### src/rtl/seg7_pkg.sv
// Shared 7-segment tables and slot status for the display driver and the
// loopback decoder, so both ends agree on one pattern set.
package seg7_pkg;

  typedef enum logic [1:0] {
    ST_VALID,
    ST_BLANK,
    ST_ERR
  } slot_st_t;

  localparam logic [6:0] SEG_BLANK = 7'h00;

  // Bit order {G,F,E,D,C,B,A}, index is the hex value shown.
  localparam logic [6:0] SEG_TAB [16] = '{
    7'h3F, 7'h06, 7'h5B, 7'h4F,
    7'h66, 7'h6D, 7'h7D, 7'h07,
    7'h7F, 7'h6F, 7'h77, 7'h7C,
    7'h39, 7'h5E, 7'h79, 7'h71
  };

  function automatic logic [6:0] seg_of(
    input logic [3:0] v
  );
    return SEG_TAB[v];
  endfunction

endpackage

### src/rtl/seg7_pattern_decode.sv
// Combinational 7-segment pattern to hex value plus slot status.
// Unknown non-blank patterns report value 0 with ST_ERR.
import seg7_pkg::*;

module seg7_pattern_decode (
  input  logic [6:0] pattern,
  output logic [3:0] value,
  output slot_st_t   status
);

  always_comb begin
    value  = '0;
    status = (pattern == SEG_BLANK) ? ST_BLANK : ST_ERR;
    for (int i = 0; i < 16; i++) begin
      if (pattern == SEG_TAB[i]) begin
        value  = 4'(i);
        status = ST_VALID;
      end
    end
  end

endmodule

### src/rtl/seg7_scan_decoder.sv
// Receive side of a multiplexed 7-segment display: stability filter,
// per-slot capture registers and frame-complete pulse.
import seg7_pkg::*;

module seg7_scan_decoder #(
  parameter int NDIG       = 4,
  parameter int STABLE_CYC = 4
) (
  input  logic              CLK,
  input  logic              RESET_L,
  input  logic              EN,
  input  logic [NDIG-1:0]   AN,
  input  logic              SEGA,
  input  logic              SEGB,
  input  logic              SEGC,
  input  logic              SEGD,
  input  logic              SEGE,
  input  logic              SEGF,
  input  logic              SEGG,
  output logic [4*NDIG-1:0] DIGITS,
  output logic [NDIG-1:0]   DVALID,
  output logic [NDIG-1:0]   BLANK,
  output logic [NDIG-1:0]   ERR,
  output logic              FRAME
);

  localparam int IW = (NDIG > 1) ? $clog2(NDIG) : 1;

  logic [6:0]      seg;
  logic [NDIG-1:0] s_an;
  logic [6:0]      s_seg;
  logic            s_en;
  logic [3:0]      cnt;
  logic [NDIG-1:0] mask;
  logic [NDIG-1:0] mask_nxt;
  logic            changed;
  logic            onehot;
  logic            run;
  logic            cap;
  logic            full;
  logic [IW-1:0]   idx;
  logic [3:0]      value;
  slot_st_t        status;

  assign seg = {SEGG, SEGF, SEGE, SEGD,
                SEGC, SEGB, SEGA};

  // EN is sampled too, so a re-enable costs the same latency as new data.
  assign changed = (AN != s_an) ||
                   (seg != s_seg);
  assign onehot  = (s_an != '0) &&
                   ((s_an & (s_an - NDIG'(1))) == '0);
  assign run     = EN && s_en && onehot && !changed;
  assign cap     = run &&
                   (cnt == 4'(STABLE_CYC - 1));

  assign mask_nxt = mask | s_an;
  assign full     = &mask_nxt;

  always_comb begin
    idx = '0;
    for (int i = 0; i < NDIG; i++) begin
      if (s_an[i]) idx = idx | IW'(i);
    end
  end

  seg7_pattern_decode u_dec (
    .pattern (s_seg),
    .value   (value),
    .status  (status)
  );

  always_ff @(posedge CLK or negedge RESET_L) begin
    if (!RESET_L) begin
      s_an  <= '0;
      s_seg <= '0;
      s_en  <= 1'b0;
      cnt   <= '0;
    end else begin
      s_an  <= AN;
      s_seg <= seg;
      s_en  <= EN;
      if (!run)
        cnt <= '0;
      else if (cnt != 4'(STABLE_CYC))
        cnt <= cnt + 4'd1;
    end
  end

  always_ff @(posedge CLK or negedge RESET_L) begin
    if (!RESET_L) begin
      DIGITS <= '0;
      DVALID <= '0;
      BLANK  <= '0;
      ERR    <= '0;
      FRAME  <= 1'b0;
      mask   <= '0;
    end else begin
      FRAME <= cap && full;
      if (cap) begin
        DIGITS[4*int'(idx) +: 4] <= value;
        DVALID[idx] <= (status == ST_VALID);
        BLANK[idx]  <= (status == ST_BLANK);
        ERR[idx]    <= (status == ST_ERR);
        mask        <= full ? '0 : mask_nxt;
      end
    end
  end

endmodule

### config.mk
export PLATFORM = asap7
export DESIGN_NAME = seg7_scan_decoder
export DESIGN_NICKNAME = d
export VERILOG_FILES = /design/src/rtl/seg7_pkg.sv /design/src/rtl/seg7_pattern_decode.sv /design/src/rtl/seg7_scan_decoder.sv
export SDC_FILE = /design/constraint.sdc
export NUM_CORES = 1
export LEC_CHECK = 0
export BUFFER_PORTS_ARGS = -buffer_cell BUFx2_ASAP7_75t_R
export CAP_MARGIN = 20
export CORE_MARGIN = 2
export CORE_UTILIZATION = 50
export CORNER = TC
export DETAILED_ROUTE_END_ITERATION = 8
export GPL_ROUTABILITY_DRIVEN = 0
export PLACE_DENSITY = 0.77
export RECOVER_POWER = 25
export SYNTH_ARGS = -nofsm -noshare
export SYNTH_HDL_FRONTEND = slang
export SYNTH_SLANG_ARGS = --single-unit
### constraint.sdc
# times in ps, capacitances in fF
create_clock -name CLK -period 826 [get_ports CLK]
set_input_delay 0 -clock CLK [delete_from_list [all_inputs] [get_ports CLK]]
set_output_delay 0 -clock CLK [all_outputs]
set_load 1 [all_outputs]
==> impl_summary.md, run 1 <==
Global routing
Global routing consumed, over all layers together, 6.09% of the routing resources. The first global-routing pass estimated roughly 1.4 mm of wire. The leftover overflow at the end of global routing is 0.

The via count of the first global-routing pass came to between 2,000 and 3,000. The largest net degree at the start of global routing is between 40 and 50.

Cells and area
The count of fill cells added during filler insertion is 406. The number of antenna diodes in the final layout is 0. The number of non-filler instances in the completed layout is ~480. The synthesis-to-finish area growth is 24.0%. The area taken by flip-flops and latches is approximately 19 um^2. The area occupied by multi-input gates is approximately 18 um^2. After the last flow step, the layout net total stands at between 400 and 500. The share of cells above drive strength 1 is between 30% and 40%.

Floorplanning
The floorplan step set the die width to between 10 and 15 um. For this design the top-level I/O count stands at between 40 and 50. After floorplanning, the core was divided into 32 placement rows. The core box area is a little under 80 um^2. The starting density of the core is 52.3%. The floorplan die height is roughly 13 um. The area of the die is approximately 170 um^2.

Detailed routing
The number of vias in the routed layout is around 3,000. The detail route stage leaves a number of antenna-violating nets equal to 0. The pre-antenna-repair detailed-routing pass consisted of 4 iterations. The detail-routed via count per cell is ~6.3.

In the routed design, unresolved DRC markers number 0. The iteration-0 DRC count of the detailed router is 54. The wire length after detailed routing is roughly 840 um.

Dividing the detail-routed wire length by the instance count gives approximately 1.8 um.

STA
Derived from the worst setup path, the maximum achievable clock frequency is 2530 MHz. The post-route worst setup slack is ~430 ps. The post-route fraction of the period consumed by the critical path is between 40% and 50%. Setup repair after global routing left no endpoint under its margin. The setup clock skew after layout is just over 7 ps. For the final routed database, the setup TNS stands at 0 ps. The count of pins over their slew limit is 0. The worst relative slew slack is 36.2%. Setup violations remaining at the end of the flow were counted as 0. The worst slack on hold paths is 3.97 ps. At the pin with the least slew margin, the transition time is 204 ps. The smallest clock period supported by the final layout is computed as 395 ps. The count of final hold-check violations is 0.

Clock network
In this run the number of H-tree levels came out at 2. The clock reaches the later pin of the worst-skew pair after a little under 60 ps. The TritonCTS sink count is 49. Counting along the longest clock path gives a buffer depth of 2.

Gates resized during post-CTS repair numbered 0. The cell chosen for the clock root is BUFx2_ASAP7_75t_R. After clock tree synthesis, the flow added hold-fix buffers numbering between 50 and 60. The post-CTS clock slew at the launch and capture registers of the worst setup and hold paths is between 40 and 50 ps. In this run the post-CTS setup repair buffer count came out at 0. TritonCTS built the clock tree. In this run, CTS created clock tree buffers numbering 5.

Critical path
The critical path is of the flop to flop type. The required time reported for the critical path endpoint is ~860 ps. STA classifies the critical path endpoint as a flop. The slowest stage cell on the critical path is DFFASRHQNx1_ASAP7_75t_R. Data arrives at the worst endpoint at between 400 and 500 ps.

The number of buffers and inverters on the critical path is 0. The worst reg-to-reg setup slack is between 400 and 500 ps. The dominant delay contributor by cell family on the critical path is simple AND/OR/NAND/NOR gates. The count of cell instances traversed by the critical path is 6.

In this run the worst path has a maximum fanout of 13. In this design, the stage delay of the slowest critical-path cell is approximately 110 ps. The critical path goes through AND2x2, OR4x1, OR4x1, OR5x1, AND2x2, AOI21x1.

The worst reg2reg path depth is 6. STA classifies the critical path startpoint as a flop.

Logic synthesis
The synthesized netlist occupies a cell area of a little over 40 um^2. Summing the areas of all and, or, nand and nor instances in the mapped netlist gives approximately a quarter of the synthesized area. By count the netlist is led by DFFASRHQNx1_ASAP7_75t_R (49), INVx1_ASAP7_75t_R (44), NAND2x1_ASAP7_75t_R (28). The synthesized netlist devotes 14.4% of its cell area to compound gates. The mean instance size in the synthesized netlist is about 0.14 um^2. Synthesis instantiated 36 different standard cells from the library. After synthesis, the largest family of logic cells by area is simple AND/OR/NAND/NOR gates. In this run, synthesis produced a sequential element count of 49.

The number of warning messages in the yosys log is 1. Among all flip-flop cells after synthesis, the most frequent one is DFFASRHQNx1_ASAP7_75t_R. Synthesis produced 278 cells. The proportion of synthesized flip-flops having asynchronous set or reset is 100%.

The adder-cell share of the synthesized area is 0%. The share of the synthesized area in the top cell type is 46.1%. The fraction of synthesized cell area in xor and xnor cells is between 4 and 5%. After synthesis, the cell types taking the most area are DFFASRHQNx1_ASAP7_75t_R (46%), NAND2x1_ASAP7_75t_R (6.1%), OA21x2_ASAP7_75t_R (6.1%). The largest total area in the synthesized netlist belongs to DFFASRHQNx1_ASAP7_75t_R.

The sequential share of the synthesized area is ~46%. The most frequent cell after synthesis is DFFASRHQNx1_ASAP7_75t_R.

Power
The leakage power is between 0.03 and 0.04 uW. The worst-case IR drop observed on VDD is approximately 0.00086 V. Per report_power, the combinational group accounts for 15.9% of the total. The net load switching power is ~36 uW. In this run, flip-flops and latches consume 54.1% of the power. Of the total power, the share spent switching nets is about 34%. The part of the total power dissipated in the clock network is ~30%. The internal power component is 71.2 uW. For this design the ratio of total power to cell area is ~2100 nW/um^2.

Status
The flow ran to the end, and the final reports show no timing, DRC or antenna violations.

Place
After detailed placement, the design holds a cell count of about 420. The pre-CTS worst setup slack is approximately 440 ps. The quantity of I/O buffers inserted on ports is between 40 and 50. The detailed placer's ending HPWL is 578 um.

Run
The tool flagged a number of max-cap violations equal to 0.

Worst hold path
The worst hold path belongs to the class primary input to flop. The depth of the worst hold-timing path is 5.
-- power groups by stage --
stage	clock (uW)	sequential, uW	combinational, uW
floorplan	0	57.7	12.3
detailed placement	0	60.0	12.5
global route	34.5	58.0	18.0
finish	32.2	57.9	17.0
global placement	0	59.9	12.4
CTS	32.5	57.8	16.7
-- final timing paths --
path / startpoint / end
worst min-delay path: SEGG / s_seg[6]
worst min register to register: mask[2] / mask[2]
worst max-delay path: s_seg[4] / ERR[1]
max in group asynchronous: RESET_L / s_seg[4]
min in group asynchronous: RESET_L / s_seg[1]
worst max register to register: s_seg[4] / ERR[1]
-- area by class of cell --
cell class	instances	share of cell area, %
Clock buffer	5	0.730
Clock inverter	3	0.525
Inverter	44	3.85
Multi-Input combinational cell	167	35.7
Sequential cell	49	37.2
Tap cell	64	3.74
Tie cell	49	4.29
Timing Repair Buffer	96	14.0
-- metal layers --
metal  GRT usage [%]  up-vias  wire (um)
M4              2.24       19         90
M5              1.07        0         15
M1                 -     1145          -
M3              12.3      206        412
M7                 0        -          0
M2              14.1     1642        321
M6                 0        0          0
-- registers in the layout (all words and copies together), names as in the netlist --
name    count
DIGITS     16
s_seg       7
BLANK       4
DVALID      4
ERR         4
cnt         4
mask        4
s_an        4
FRAME       1
s_en        1
-- kinds of logic (layout without fill, tap and decap cells) --
kind of cell | after synthesis | after routing
flip-flops | 49 | 49
XOR/XNOR | 10 | 10
AO/OA/AOI/OAI | 52 | 52
buffers and inverters | 61 | 148
AND/OR/NAND/NOR | 105 | 105
other | 1 | 49
-- through the flow --
step | utilization, % | instance area (um^2) | total power, uW
4_1_cts | 64.9 | 50.0 | 107
6_report | 64.9 | 50.0 | 107
3_5_place_dp | 59.0 | 45.4 | 72.5
5_1_grt | 64.9 | 50.0 | 110
3_3_place_gp | 59.0 | 45.4 | 72.3
2_1_floorplan | - | 42.4 | 70.0
-- worst register-to-register path: stages, from the launching register on --
cell                     delay, ps
DFFASRHQNx1_ASAP7_75t_R        106
AND2x2_ASAP7_75t_R              39
OR4x1_ASAP7_75t_R               37
OR4x1_ASAP7_75t_R               48
OR5x1_ASAP7_75t_R               92
AND2x2_ASAP7_75t_R              42
AOI21x1_ASAP7_75t_R             12
-- layout by cell type, fill, tap and decap left out, drive strengths merged --
master,netlist,layout
BUF,17,101
OR3,10,10
AO31,1,1
OR2,3,3
XNOR2,2,2
AOI22,3,3
AO32,2,2
OA21,24,24
INV,44,47
NAND2,28,28
AO21,8,8
AND5,9,9
NOR2,10,10
NAND3,1,1
XOR2,8,8
TIEHI,1,49
OA22,1,1
OR5,3,3
AND2,15,15
OA211,2,2
DFFASRHQN,49,49
AND3,9,9
AO221,1,1
NOR3,2,2
AND4,9,9
AOI21,8,8
OR4,6,6
AO22,1,1
AO222,1,1
No activity file was read; power rests on OpenSTA's default activity.
==> run 2: changes to the inputs <==
--- a/config.mk
+++ b/config.mk
@@ -5,6 +5,7 @@
 export SDC_FILE = /design/constraint.sdc
 export NUM_CORES = 1
 export LEC_CHECK = 0
+export ABC_AREA = 1
 export BUFFER_PORTS_ARGS = -buffer_cell BUFx2_ASAP7_75t_R
 export CAP_MARGIN = 20
 export CORE_MARGIN = 2
@@ -12,7 +13,7 @@
 export CORNER = TC
 export DETAILED_ROUTE_END_ITERATION = 8
 export GPL_ROUTABILITY_DRIVEN = 0
-export PLACE_DENSITY = 0.77
+export PLACE_DENSITY = 0.76
 export RECOVER_POWER = 25
 export SYNTH_ARGS = -nofsm -noshare
 export SYNTH_HDL_FRONTEND = slang
==> constraint.sdc (replaced) <==
# times in ps, capacitances in fF
create_clock -name CLK -period 400 [get_ports CLK]
set_input_delay 0 -clock CLK [delete_from_list [all_inputs] [get_ports CLK]]
set_output_delay 0 -clock CLK [all_outputs]
set_load 1 [all_outputs]
==> run 2 against run 1 <==
Effect of this change: synthesized cell count increased by 32%; clock skew shrank 1.0 ps; die area is 18% higher; critical path type unchanged.
==> impl_summary.md, run 2 <==
Status
The flow ran to the end, and the final reports show no timing, DRC or antenna violations.

STA
The worst relative slew slack is 57.4% (+21 points). The count of pins over their slew limit is 0 (unchanged). The setup clock skew after layout came to 6.08 ps (-1.04 ps). The post-route minimum period is 374 ps (-21.1 ps). The total negative slack is 0 ps (unchanged).

The maximum frequency from static timing analysis is 2670 MHz (+5.6%). The post-route worst setup slack was 25.6 ps (-405 ps). The post-route fraction of the period consumed by the critical path is 93.6% (+46 points). The worst-margin pin slew is 136 ps (-67.6 ps).

The count of final hold-check violations was 0 (unchanged). Setup repair after global routing left no endpoint under its margin. The total setup violations reported at the end of the flow was 0 (unchanged).

Logic synthesis
By instance count, the leading cell after synthesis is INVx1_ASAP7_75t_R. The mean instance size in the synthesized netlist is 0.139 um^2 (-4.4%). The largest total area in the synthesized netlist belongs to DFFASRHQNx1_ASAP7_75t_R. The sequential share of the synthesized area is 36.4% (-9.7 points). By count the netlist is led by INVx1_ASAP7_75t_R (67), DFFASRHQNx1_ASAP7_75t_R (49), NAND3x1_ASAP7_75t_R (45).

The count of state elements after synthesis came to 49 (unchanged). The proportion of synthesized flip-flops having asynchronous set or reset is 100% (unchanged). The count of cell types in the netlist is 30 (-17%).

The number of warning messages in the yosys log was 1 (unchanged). Ranked by total cell area, the synthesized netlist is headed by DFFASRHQNx1_ASAP7_75t_R (36%), NAND3x1_ASAP7_75t_R (14%), NAND2x1_ASAP7_75t_R (7.6%). The gate count after technology mapping is 368 (+32%). The share of the synthesized area in the top cell type is 36.4% (-9.7 points). For this run, the leading register cell type out of synthesis is DFFASRHQNx1_ASAP7_75t_R. The cell area after synthesis came to 51.0 um^2 (+26%).

Detailed routing
The first-pass iteration count of the detailed router is 3 (-1). The number of vias in the routed layout is 3,439 (+14%). The per-cell routed wire length was 1.57 um (-11%). The count of unresolved DRC violations after routing came to 0 (unchanged).

The iteration-0 DRC count of the detailed router is 34 (-37%). The wire length after detailed routing came to 912 um (+8.8%). The number of routed nets with antenna violations is 0 (unchanged). The detail-routed via count per cell is 5.91 (-6.4%).

Cells and area
The final cell area excluding filler cells is 61.4 um^2 (+23%). The count of fill cells added during filler insertion is 509 (+25%). The number of nets at the end of the flow is 523 (+23%). Ranked by flip-flop count, first place goes to DIGITS. In the final layout, the registers with the most flip-flops are DIGITS: 16 flops, s_seg: 7 flops. The number of flip-flops under the largest register name is 16 (unchanged). The number of diodes added for antenna fixing is 0 (unchanged). The final design utilization is 62.9% (-2.0 points).

The library cell used most frequently in the layout, excluding fill and tap cells, is BUFx2_ASAP7_75t_R. In the layout the commonest cells are BUFx2_ASAP7_75t_R (99), INVx1_ASAP7_75t_R (67), DFFASRHQNx1_ASAP7_75t_R (49), TIEHIx1_ASAP7_75t_R (49), NAND3x1_ASAP7_75t_R (45). The share of cells above drive strength 1 is 29.2% (-10 points). The synthesis-to-finish area growth is 20.5%.

Global routing
The via count of the first global-routing pass was 3,253 (+16%). The overall fraction of global-route tracks in use came to 5.75% (-0.34 points). The global-route wire length before repair is 1.53 mm (+12%). The largest net degree at the start of global routing was 29 (-38%).

The leftover overflow at the end of global routing was 0 (unchanged).

Place
The quantity of I/O buffers inserted on ports is 42 (unchanged). The instance area at placement is 56.9 um^2 (+25%). The detailed placer's ending HPWL came to 711 um (+23%). The pre-CTS worst setup slack was 32.2 ps (-407 ps).

Clock network
The maximum clock path buffer count is 2 (unchanged). The clock buffer count from CTS is 5 (unchanged). The clock tree from TritonCTS is built. The number of H-tree levels is 2 (unchanged). The number of gates given a new drive strength after cts is 0 (unchanged). The insertion delay of the later-clocked pin in the worst-skew pair is 58 ps (about the same).

The TritonCTS sink count is 49 (unchanged). CTS placed an instance of BUFx2_ASAP7_75t_R at the clock tree root. The post-CTS clock slew at the launch and capture registers of the worst setup and hold paths is 47 ps (about the same).

Critical path
Traced cell by cell, the critical path runs through NAND2x2, OAI21x1, NAND2x1, INVx1, NAND3x1, NOR2x2, NAND3x2, BUFx6f, OAI21x1, NAND2x1. Among cell families on the critical path, the largest total delay comes from simple AND/OR/NAND/NOR gates. The data arrival time of the critical path is 415 ps (-19 ps).

The required time reported for the critical path endpoint came to 441 ps (-424 ps). On the critical path, the stage with the largest delay is an instance of DFFASRHQNx1_ASAP7_75t_R. The worst setup path is captured at a flop.

The number of buffers and inverters on the critical path is 2 (+2). The highest net fanout along the worst path is 12 (-1). The type of the worst setup path is flop to flop.

The startpoint kind of the worst setup timing path is a flop. The largest stage delay on the critical path is 100 ps (-6 ps).

Floorplanning
The starting density of the core is 52.2% (-0.14 points). The site row count is 36 (+13%). The top-level port count came to 43 (unchanged). The floorplan die height is 14.1 um (+8.6%). The area of the die is 199 um^2 (+18%). The core box area is 97.6 um^2 (+27%).

The x dimension of the die came to 14.1 um (+8.6%).

Run
The number of maximum-capacitance violations is 0 (unchanged).

Power
The leakage power is 0.0436 uW (+9.6%). The areal power density over the cells is 3520 nW/um^2 (+64%). The maximum resistive drop on vdd is 0.00162 V (+89%).

The power consumption is 216 uW (+100%).

Worst hold path
The tightest min-delay check is of the primary input to async pin type.
run 2: cell count changes in the layout (fill, tap and decap cells not counted), moves of 6 or more:
| cell | before | now |
|---|---|---|
| NAND3x1_ASAP7_75t_R | 1 | 45 |
| OAI21x1_ASAP7_75t_R | 0 | 32 |
| NOR2x1_ASAP7_75t_R | 9 | 37 |
| INVx1_ASAP7_75t_R | 44 | 67 |
| OA21x2_ASAP7_75t_R | 24 | 6 |
| NAND2x1_ASAP7_75t_R | 28 | 44 |
| NAND2x2_ASAP7_75t_R | 0 | 11 |
| AND4x1_ASAP7_75t_R | 9 | 1 |
| AND5x1_ASAP7_75t_R | 7 | 0 |
| OR3x1_ASAP7_75t_R | 10 | 4 |
run 2: cell type report:
| class | instances | area [um^2] | area share, % |
|---|---|---|---|
| repair buffers | 102 | 7.73 | 12.6 |
| clock buffers | 6 | 0.539 | 0.878 |
| flip-flops and latches | 49 | 18.6 | 30.2 |
| well taps | 72 | 2.10 | 3.42 |
| clock inverters | 2 | 0.160 | 0.261 |
| multi-input cells | 234 | 27.2 | 44.3 |
| inverters | 68 | 2.99 | 4.87 |
| tie cells | 49 | 2.14 | 3.49 |
run 2: kinds of logic (layout without fill, tap and decap cells):
kind of cell	Yosys count	in the layout	synth area share [%]
AO/OA/AOI/OAI	58	58	12.8
AND/OR/NAND/NOR	173	173	39.5
other	1	49	0.0858
XOR/XNOR	3	3	0.944
flip-flops	49	49	36.4
buffers and inverters	84	178	10.2
run 2: metal layers:
layer	GRT usage, %	up-vias	wire length (um)
M5	0.697	0	9
M4	1.72	15	69
M7	0	-	0
M6	0	0	0
M2	13.0	1913	370
M3	12.2	130	462
M1	-	1381	-
run 2: worst min-delay path, cell delays in order:
cell               delay [ps]
BUFx2_ASAP7_75t_R          13
BUFx2_ASAP7_75t_R          16
BUFx2_ASAP7_75t_R          16
BUFx2_ASAP7_75t_R          54
run 2: worst paths after layout:
kind,startpoint,end,slack [ps],depth (start not counted)
min in group CLK,EN,s_en,4,5
worst min register to register,DIGITS[11],DIGITS[11],64,3
worst min-delay path,RESET_L,DVALID[1],2,4
worst max-delay path,s_an[2],DIGITS[15],26,10
max in group asynchronous,RESET_L,DIGITS[7],294,5
worst max register to register,s_an[2],DIGITS[15],26,10
run 2: timing repair:
item / in CTS / in global routing
setup endpoints to repair: 0 / 0
hold buffers: 52 / 0
setup buffers: 0 / 0
hold endpoints to repair: 61 / 0
run 2: metrics by stage:
step / hold slack [ps] / instances
finish: 2.42 / 582
CTS: 2.06 / 582
global route: 1.24 / 582
floorplan: -21.2 / 416
detailed placement: 7.72 / 522
global placement: 7.51 / 522
run 2: power breakdown:
| group | switching (uW) | leakage [uW] | internal [uW] |
|---|---|---|---|
| clock | 49.1 | 0.000759 | 23.6 |
| sequential | 3.83 | 0.00761 | 90.8 |
| combinational | 31.0 | 0.0352 | 17.8 |
| total | 83.9 | 0.0436 | 132 |
==> run 3: changes to the inputs <==
--- a/config.mk
+++ b/config.mk
@@ -13,6 +13,7 @@
 export CORNER = TC
 export DETAILED_ROUTE_END_ITERATION = 8
 export GPL_ROUTABILITY_DRIVEN = 0
+export HOLD_SLACK_MARGIN = 3.0
 export PLACE_DENSITY = 0.76
 export RECOVER_POWER = 25
 export SYNTH_ARGS = -nofsm -noshare
==> run 3 against run 2 <==
Effect of this change: die area is the same; critical path depth did not move; register-to-register slack hardly changed; non-clock buffer count increased by 5; clock-buffer cell count is the same; wire length rose by 0.55%; global-route usage barely moved; total power rose by 0.61%.
==> impl_summary.md, run 3 (synthesis gave the netlist of run 2 again) <==
Detailed routing
The count of unresolved DRC violations after routing was 0 (unchanged). The detail-routed via count per cell is 5.92 (+0.24%). The amount of wire on M4 after detailed routing is 76 um (+10%). The routed wire length on M3 is 462 um (unchanged). The first-pass iteration count of the detailed router is 3 (unchanged).

The per-cell routed wire length is 1.56 um (-0.31%). The number of vias in the routed layout is 3,477 (+1.1%). The wire length after detailed routing is 917 um (+0.55%).

The number of routed nets with antenna violations is 0 (unchanged). The M2 wire length came to 370 um (unchanged). The iteration-0 DRC count of the detailed router came to 39 (+15%).

STA
The count of pins over their slew limit came to 0 (unchanged). The post-route worst setup slack is 26.2 ps (+0.642 ps). The count of final hold-check violations was 0 (unchanged). The worst slack on hold paths is 6.32 ps (+3.90 ps). The worst-margin pin slew is 209 ps (+72.8 ps). The post-route minimum period is 374 ps (-0.642 ps). The post-route fraction of the period consumed by the critical path was 93.4% (-0.16 points).

The setup clock skew after layout came to 5.79 ps (-0.297 ps). The worst relative slew slack came to 34.6% (-23 points). The total setup violations reported at the end of the flow came to 0 (unchanged).

The maximum frequency from static timing analysis is 2680 MHz (+0.17%). The total negative slack is 0 ps (unchanged). Setup repair after global routing left no endpoint under its margin.

Power
The internal power component is 133 uW (+0.48%). The leakage power is 0.0439 uW (+0.78%). The portion of total power attributed to sequential cells is 43.5% (-0.3 points).

The net load switching power is 84.6 uW (+0.82%). The maximum resistive drop on vdd was 0.00161 V (-0.23%). The areal power density over the cells is 3520 nW/um^2 (about the same). The fraction of power spent switching nets came to 38.9% (+0.081 points). The combinational cell fraction of total power is 22.8% (+0.2 points). The part of the total power dissipated in the clock network was 33.6% (about the same).

Clock network
The number of H-tree levels is 2 (unchanged). The post-CTS clock slew at the launch and capture registers of the worst setup and hold paths is 46 ps (about the same). The maximum clock path buffer count is 2 (unchanged). CTS placed an instance of BUFx2_ASAP7_75t_R at the clock tree root. The number of gates given a new drive strength after cts is 0 (unchanged). The clock buffer count from CTS was 5 (unchanged). The insertion delay of the later-clocked pin in the worst-skew pair is 58 ps (about the same).

The clock tree from TritonCTS is built. The TritonCTS sink count came to 49 (unchanged).

Place
The quantity of I/O buffers inserted on ports was 42 (unchanged). The detailed placer's ending HPWL is 711 um (unchanged). The pre-CTS worst setup slack is 32.2 ps (unchanged).

The placed instance count is 522 (unchanged).

Floorplanning
The area of the die came to 199 um^2 (unchanged). The starting density of the core is 52.2% (unchanged). The site row count was 36 (unchanged). The x dimension of the die is 14.1 um (unchanged). The floorplan die height was 14.1 um (unchanged). The core box area is 97.6 um^2 (unchanged). The top-level port count is 43 (unchanged).

Critical path
The type of the worst setup path is flop to flop. The worst flop-to-flop path startpoint is s_an[2]. The highest net fanout along the worst path is 12 (unchanged).

The data arrival time of the critical path is 415 ps (about the same). The required time reported for the critical path endpoint was 442 ps (about the same). The worst flop-to-flop path endpoint is DIGITS[15].

The startpoint kind of the worst setup timing path is a flop. The worst reg2reg path depth is 10 (unchanged). The worst setup path is captured at a flop. The worst reg-to-reg setup slack came to 26 ps (about the same).

Status
The run finished with clean final reports.

Cells and area
The number of diodes added for antenna fixing is 0 (unchanged). In the layout the commonest cells are BUFx2_ASAP7_75t_R (104), INVx1_ASAP7_75t_R (67), DFFASRHQNx1_ASAP7_75t_R (49), TIEHIx1_ASAP7_75t_R (49), NAND3x1_ASAP7_75t_R (45). The number of non-filler instances in the completed layout is 587 (+0.86%).

The share of cells above drive strength 1 is 29.9% (+0.69 points). The number of nets at the end of the flow was 528 (+0.96%). The largest register by flop count is DIGITS. The synthesis-to-finish area growth is 21.2%. The most common cell after layout, fill and taps aside is BUFx2_ASAP7_75t_R.

The number of flip-flops under the largest register name is 16 (unchanged). The largest registers in the layout are DIGITS: 16 flops, s_seg: 7 flops.

Run
The number of maximum-capacitance violations is 0 (unchanged).

Global routing
The overall fraction of global-route tracks in use is 5.76% (+0.010 points). The leftover overflow at the end of global routing came to 0 (unchanged). The via count of the first global-routing pass is 3,251 (-0.061%).

The largest net degree at the start of global routing is 46 (+59%). The global-route wire length before repair is 1.53 mm (+0.20%).

Worst hold path
The endpoint with the worst hold slack is s_seg[6]. The min-delay analysis places its worst path in the category primary input to flop. The startpoint of the lowest-slack hold path is SEGG. The depth of the worst hold-timing path is 5.
[run 3: cell count changes in the layout (fill, tap and decap cells not counted)]
cell               delta
BUFx2_ASAP7_75t_R     +5
[run 3: worst max-delay path by stage]
stage                     startpoint  slack, ps          to
after floorplan              s_an[1]         84   DIGITS[0]
after global placement       s_an[2]         40   DVALID[3]
after detailed placement     s_an[2]         32  DIGITS[15]
after CTS                    s_an[2]         25  DIGITS[15]
after global routing         s_an[2]          7  DIGITS[13]
final                        s_an[2]         26  DIGITS[15]
[run 3: critical path, cell delays in order (launching register included)]
cell	delay, ps
DFFASRHQNx1_ASAP7_75t_R	100
NAND2x2_ASAP7_75t_R	41
OAI21x1_ASAP7_75t_R	21
NAND2x1_ASAP7_75t_R	23
INVx1_ASAP7_75t_R	14
NAND3x1_ASAP7_75t_R	24
NOR2x2_ASAP7_75t_R	23
NAND3x2_ASAP7_75t_R	38
BUFx6f_ASAP7_75t_R	37
OAI21x1_ASAP7_75t_R	14
NAND2x1_ASAP7_75t_R	17
[run 3: per-stage QoR]
step           cell area [um^2]  total power (uW)  util [%]
3_3_place_gp               56.9               138      58.3
4_1_cts                    61.6               216      63.1
6_report                   61.8               217      63.3
5_1_grt                    61.8               224      63.3
3_5_place_dp               56.9               138      58.3
2_1_floorplan              53.1               130         -
[run 3: cell type report]
type                    count  area, um^2
fillers                   506        35.9
multi-input cells         234        27.2
flip-flops and latches     49        18.6
repair buffers            107        8.09
inverters                  68        2.99
tie cells                  49        2.14
well taps                  72        2.10
clock buffers               6       0.539
clock inverters             2       0.160
[run 3: power by group through the flow]
stage	registers [uW]	clock network, uW	logic, uW
after floorplan	95.4	0	34.8
after detailed placement	98.3	0	40.2
after CTS	94.7	72.7	49.0
after global placement	98.2	0	39.9
after global routing	94.9	76.9	52.4
final	94.7	73.2	49.6
[run 3: repair_timing]
| item | in CTS | in global routing |
|---|---|---|
| setup buffers | 0 | 0 |
| hold buffers | 55 | 2 |
| endpoints found under the hold margin | 61 | 2 |
[run 3: per-layer routing]
metal,GRT usage [%],vias up,share of wire [%]
M7,0,-,0
M6,0,0,0
M5,0.697,0,0.87
M4,1.72,15,8.3
M3,12.2,138,50
M2,13.2,1933,40
M1,-,1391,-
